==> src/rtl/reg_bank.sv <==
// reg_bank: DEPTH x WIDTH register file with one write port, two registered read ports and sticky per-entry written flags.
// Define REG_BANK_BYPASS_EN to forward same-cycle write data to a read of the same address.
module reg_bank #(
  parameter int WIDTH    = 16,
  parameter int DEPTH    = 8,
  parameter int AW       = 3,
  parameter int ZERO_REG = 0
) (
  input  logic             clk,
  input  logic             reset,
  input  logic             we,
  input  logic [AW-1:0]    waddr,
  input  logic [WIDTH-1:0] wdata,
  input  logic             re_a,
  input  logic [AW-1:0]    raddr_a,
  output logic [WIDTH-1:0] rdata_a,
  input  logic             re_b,
  input  logic [AW-1:0]    raddr_b,
  output logic [WIDTH-1:0] rdata_b,
  output logic [DEPTH-1:0] written
);

  logic [WIDTH-1:0] mem [DEPTH];
  logic             write_ok;

  // An address is usable when it maps to a real entry and is not the hard-wired zero register.
  function automatic logic legal(input logic [AW-1:0] addr);
    legal = (32'(addr) < 32'(DEPTH)) && !((ZERO_REG != 0) && (addr == '0));
  endfunction

  function automatic logic [WIDTH-1:0] stored(input logic [AW-1:0] addr);
    stored = legal(addr) ? mem[addr] : '0;
  endfunction

  assign write_ok = we && legal(waddr);

  always_ff @(posedge clk) begin
    if (reset) begin
      for (int i = 0; i < DEPTH; i++) begin
        mem[i] <= '0;
      end
      written <= '0;
    end else if (write_ok) begin
      mem[waddr]     <= wdata;
      written[waddr] <= 1'b1;
    end
  end

  // Reads sample the array before this edge's write lands unless forwarding is enabled.
  always_ff @(posedge clk) begin
    if (reset) begin
      rdata_a <= '0;
      rdata_b <= '0;
    end else begin
`ifdef REG_BANK_BYPASS_EN
      if (re_a) rdata_a <= (write_ok && (waddr == raddr_a)) ? wdata : stored(raddr_a);
      if (re_b) rdata_b <= (write_ok && (waddr == raddr_b)) ? wdata : stored(raddr_b);
`else
      if (re_a) rdata_a <= stored(raddr_a);
      if (re_b) rdata_b <= stored(raddr_b);
`endif
    end
  end

endmodule

==> config.mk <==
export PLATFORM = ihp-sg13g2
export DESIGN_NAME = reg_bank
export DESIGN_NICKNAME = d
export VERILOG_FILES = /design/src/rtl/reg_bank.sv
export SDC_FILE = /design/constraint.sdc
export NUM_CORES = 1
export LEC_CHECK = 0
export BUFFER_PORTS_ARGS = -buffer_cell sg13g2_buf_2
export CAP_MARGIN = 20
export CORE_MARGIN = 20
export CORE_UTILIZATION = 45
export CTS_CLUSTER_DIAMETER = 120
export DETAILED_ROUTE_END_ITERATION = 12
export GPL_ROUTABILITY_DRIVEN = 0
export PLACE_DENSITY_LB_ADDON = 0.2
export SETUP_SLACK_MARGIN = 0.02
export SKIP_LAST_GASP = 1
export SLEW_MARGIN = 10
export SYNTH_ARGS = -nofsm -noshare
export SYNTH_HDL_FRONTEND = slang
export SYNTH_SLANG_ARGS = --single-unit
==> constraint.sdc <==
create_clock -name clk -period 1.2 [get_ports clk]
set_input_delay 0.12 -clock clk [delete_from_list [all_inputs] [get_ports clk]]
set_output_delay 0.12 -clock clk [all_outputs]
set_load 0.05 [all_outputs]
======== Word level (Yosys, flattened, before mapping) ========
Memory sizes are Yosys's and may differ from the RTL's. A register that Yosys moved wholly into a read port is not among the register bits.
Cells that the tools add are included.
word-level totals
  word-level logic and storage cells ...... 17
  bits in writable memories ............... 128
  memories ................................ 1
  output and inout bits ................... 40
  memory bits (read-only) ................. 0
  flip-flop bits (word level) ............. 8
  input port bits ......................... 30
  latch bits .............................. 0
memories
  memory  depth  width  read ports  clocked after memory_dff  write ports  line  source
  mem     8      16     2           2                         8            23    logic [WIDTH-1:0] mem [DEPTH];
operators by class
  shift-type cells ........................ 0
  divide/modulo/power cells ............... 0
  reductions and logical operators ........ 2
  add/sub/neg operators ................... 0
  order comparisons ....................... 2
  muxes and demuxes ....................... 10
  equality and inequality tests ........... 0
  $mul .................................... 0
  bitwise operators ....................... 1
operator list
  kind                                                               count
  two-way mux 16 bit                                                 1
  OR reduction 16 bit                                                1
  OR 8 bit                                                           1
  two-way mux 1 bit                                                  7
  less-than comparator 3 x 4 -> 1 bit, second input constant         1
  demux 1 bit (select 3 bit)                                         1
  greater-or-equal comparator 3 x 1 -> 1 bit, second input constant  1
  two-way mux 3 bit                                                  1
  logical AND 1 bit                                                  1

======== Depth between registers and ports, before layout ========
  depth after elaboration ................. 5
  mapped depth ............................ 6
  mapped depth without buffers ............ 4

======== Least setup slack after synthesis ========
OpenSTA, ideal clock, no wires.
  path type ............................... input-to-reg
  from .................................... input port reset
  to ...................................... memory mem[4][10]
  data arrival time ....................... 869 ps
  path buffers ............................ 2
  stages on the path ...................... 6
  slack ................................... 204 ps
  library setup time ...................... 127 ps
  cells stage by stage .................... buf_8 -> nand2b_2 -> nor4_2 -> buf_8 -> nand2_2 -> o21ai_1
RTL lines
  what                line  source
  start: declaration  10    input logic reset,
  end: declaration    23

==> results_dict.tcl <==
set metrics [dict create \
    r2r.worst_path.cells 4 \
    fin_crit_ps 1020 \
    first_pass_grt_wire_length_um 51000 \
    timing.final.crit_share_pct 85.3 \
    timing.critical_path.cells "buf_2 -> buf_2 -> buf_8 -> buf_1 -> buf_1 -> nand2b_1 -> o21ai_1 -> mux4_1 -> a21oi_1" \
    synthToLayoutAreaGrowth_pct 24.1 \
    clock_latency_ps 370 \
    netlist_instances 970 \
    routedWlPerCell_um 25.4 \
    path_class "in2reg" \
    cp.required_ps 1450 \
    cp_slowest_stage_delay_ps 220 \
    total_leakage_power_uw 1.10 \
    critical_path_peak_fanout 8 \
    route.detailed.drc 0 \
    cts-root-buf "sg13g2_buf_8" \
    r2r_start "mem[7][10]$_SDFFCE_PN0P_" \
    antenna_found_initial 0 \
    failed_checks "fanout limit" \
    rsz0062_at_grt "false" \
    setup_tns_ps 0 \
    cts_max_path_bufs 3 \
    yosys_reg_bits 168 \
    detail_route.vias_per_cell 5.52 \
    stdcell_area_um2 21000 \
    drtPass1Iterations 5 \
    seq_area_frac_synth_pct 48.6 \
    number_of_cells_upsized_or_downsized_after_cts 0 \
    first_global_vias 7528 \
    timing.hold.ws_ps 51.8 \
    fin_skew_ps 6.58 \
    holdCritPathClass "in2reg" \
    num_antenna_cells 0 \
    layout.core_utilization_pct 57.5 \
    min_delay_path_depth 3 \
    timing.fmax_mhz 977 \
    initial_utilization_pct 46.3 \
    rr_endpoint "rdata_a[10]$_SDFFE_PP0P_" \
    antenna_violation_net_count_after_detailed_routing 0 \
    routed_wl_um 33400 \
    reg2reg_setup_slack_ps 360 \
    io_pins 70 \
    setup_viol 0 \
    yosysUniqueCellTypes 23 \
    finish.net_count 1339 \
    initialDrtViolationCount 264 \
    p_seq_share_pct 52.8 \
    maxCapViolations 0 \
    switch_pwr_uw 2640 \
    placed_cell_area_um2 19200 \
    clock_tree_sinks 168 \
    fanout_violations 1 \
    grt_start_max_net_pins 17 \
    tritoncts "built" \
    num_rows 50 \
    preCtsSetupSlack_ps -206 \
    post_route_cells_drive_above_1_share_pct 16.1 \
    critPathTopFamily "buffers and inverters" \
    status "complete, but fails checks" \
    dieArea_um2 54700 \
    vdd_drop_max_uv 9890 \
    end_kind "flip-flop" \
    intPower_uw 12300 \
    max-slew-margin-rel_pct 90.8 \
    synth.cell_area_um2 16900 \
    port_buffers 69 \
    comb_power_share_pct 8.1 \
    power.density_cell_area_nw_per_um2 710 \
    core_region_area_um2 36600 \
    yosysWarnings 1 \
    tapcell.inserted 0 \
    synth.avg_cell_area_um2 17.5 \
    worst_slew_pin_slew_ps 231 \
    groute.usage.overall_pct 8.12 \
    worst_slack_ps 176 \
    die_w_um 234 \
    timing.hold.worst.start "we" \
    timing.critical_path.arrival_ps 1280 \
    timing.final.hold_violations 0 \
    detailroute.via_count 7260 \
    setup.worst_path.start_class "input pin" \
    cts-buffers-inserted 49 \
    cts-htree-levels 5 \
    grt.overflow.total 0 \
    timing.hold.worst_endpoint "mem[2][4]$_SDFFCE_PN0P_" \
    hpwlAfterDp_um 26100 \
    clock_power_share_pct 39.2 \
    slew_viol_final 0 \
    die_y_um 234 \
    crit_path_top_delay_cell "sg13g2_buf_1" \
    timing.critical_path.buf_inv 5 \
    power.share.switching_pct 17.7 \
    cts.clk_slew.worst_paths_ps 30 \
]
-- worst reg2reg max path, stage by stage (launching register included) --
cell and delay, ps:
sg13g2_dfrbpq_1 190, sg13g2_nand2b_1 90, sg13g2_o21ai_1 60, sg13g2_mux4_1 260, sg13g2_a21oi_1 100
-- metrics by stage --
stage / total power [uW] / cells
6_report: 14900 / 1315
4_1_cts: 15000 / 1315
2_1_floorplan: 8740 / 1137
3_3_place_gp: 9080 / 1237
5_1_grt: 15400 / 1315
3_5_place_dp: 9100 / 1240
-- kinds of logic (layout without fill, tap and decap cells) --
family | Yosys count | after routing | synth area share, %
AND/OR/NAND/NOR | 333 | 333 | 17.3
flip-flops | 168 | 168 | 48.6
multiplexers | 96 | 96 | 14.1
buffers and inverters | 108 | 286 | 5.78
other | 1 | 168 | 0.0429
AO/OA/AOI/OAI | 264 | 264 | 14.2
-- area by class of cell --
| type | instances | area, um2 |
|---|---|---|
| clock inverter | 8 | 43.5 |
| inverter | 7 | 38.1 |
| clock buffer | 49 | 1500 |
| multi-input combinational | 693 | 7710 |
| timing repair buffer | 222 | 2260 |
| tie | 168 | 1220 |
| sequential | 168 | 8230 |
| fill | 1970 | 15600 |
-- cells in the final DEF, fill, tap and decap left out --
cell / synthesis / final
sg13g2_buf_4: 5 / 5
sg13g2_mux2_1: 64 / 64
sg13g2_nand3_1: 2 / 2
sg13g2_dlygate4sd3_1: 0 / 18
sg13g2_nand2b_2: 1 / 1
sg13g2_nor3_2: 2 / 2
sg13g2_mux4_1: 32 / 32
sg13g2_a21o_1: 4 / 4
sg13g2_nor2_1: 2 / 2
sg13g2_inv_1: 7 / 15
sg13g2_nor2b_1: 64 / 64
sg13g2_o21ai_1: 228 / 228
sg13g2_buf_16: 0 / 16
sg13g2_a21oi_1: 32 / 32
sg13g2_nand4_1: 1 / 1
sg13g2_nor4_2: 2 / 2
sg13g2_nand2b_1: 128 / 128
sg13g2_buf_2: 31 / 112
sg13g2_nand2_2: 26 / 26
sg13g2_nand2_1: 104 / 104
sg13g2_tiehi: 1 / 168
sg13g2_buf_1: 58 / 72
sg13g2_nor3_1: 1 / 1
sg13g2_dfrbpq_1: 168 / 168
sg13g2_buf_8: 7 / 48
-- power groups by stage --
stage                     sequential, uW  clock, uW  combinational [uW]
after floorplan                     8050          0                 695
after global placement              7940          0                1140
after detailed placement            7940          0                1160
after global routing                7880       6190                1310
after CTS                           7880       5910                1200
final                               7870       5840                1200
-- cell usage after synthesis, drive strengths merged --
library cell / count / area share, %
o21ai: 228 / 12
buf: 101 / 5.6
mux2: 64 / 6.9
tiehi: 1 / 0.043
a21o: 4 / 0.30
dfrbpq: 168 / 49
nor3: 3 / 0.25
nand3: 2 / 0.11
nor4: 2 / 0.26
mux4: 32 / 7.2
a21oi: 32 / 1.7
nor2b: 64 / 3.4
inv: 7 / 0.23
nor2: 2 / 0.086
nand2: 130 / 6.1
nand4: 1 / 0.064
nand2b: 129 / 6.9
-- worst max path at each step --
| stage | startpoint | end | slack [ps] | depth (start not counted) |
|---|---|---|---|---|
| CTS | raddr_b[2] | rdata_b[10]$_SDFFE_PP0P_ | 200 | 9 |
| global placement | raddr_b[2] | rdata_b[8]$_SDFFE_PP0P_ | 130 | 7 |
| detailed placement | raddr_b[2] | rdata_b[10]$_SDFFE_PP0P_ | -210 | 9 |
| floorplan | reset | mem[4][10]$_SDFFCE_PN0P_ | 200 | 6 |
| finish | raddr_b[2] | rdata_b[10]$_SDFFE_PP0P_ | 180 | 9 |
| global route | raddr_b[2] | rdata_b[10]$_SDFFE_PP0P_ | 110 | 9 |
-- registers in the layout (all words and copies together) (netlist names) --
register,flops
mem,128
rdata_a,16
rdata_b,16
written,8
-- layer usage --
layer | routed length, um | global-route usage (%) | up-vias | part of all wire [%]
Metal5 | 0 | 0 | - | 0
Metal3 | 16400 | 14.5 | 80 | 49
Metal1 | - | - | 3986 | -
Metal2 | 16400 | 18.3 | 3194 | 49
Metal4 | 586 | 0.0799 | 0 | 1.8
-- what timing repair did --
| item | CTS | global route |
|---|---|---|
| endpoints found under the hold margin | 74 | 0 |
| setup buffers | 0 | 0 |
| endpoints found under the setup margin | 0 | 0 |
| hold buffers | 18 | 0 |
Note: power is estimated with default switching activity, not from simulation.
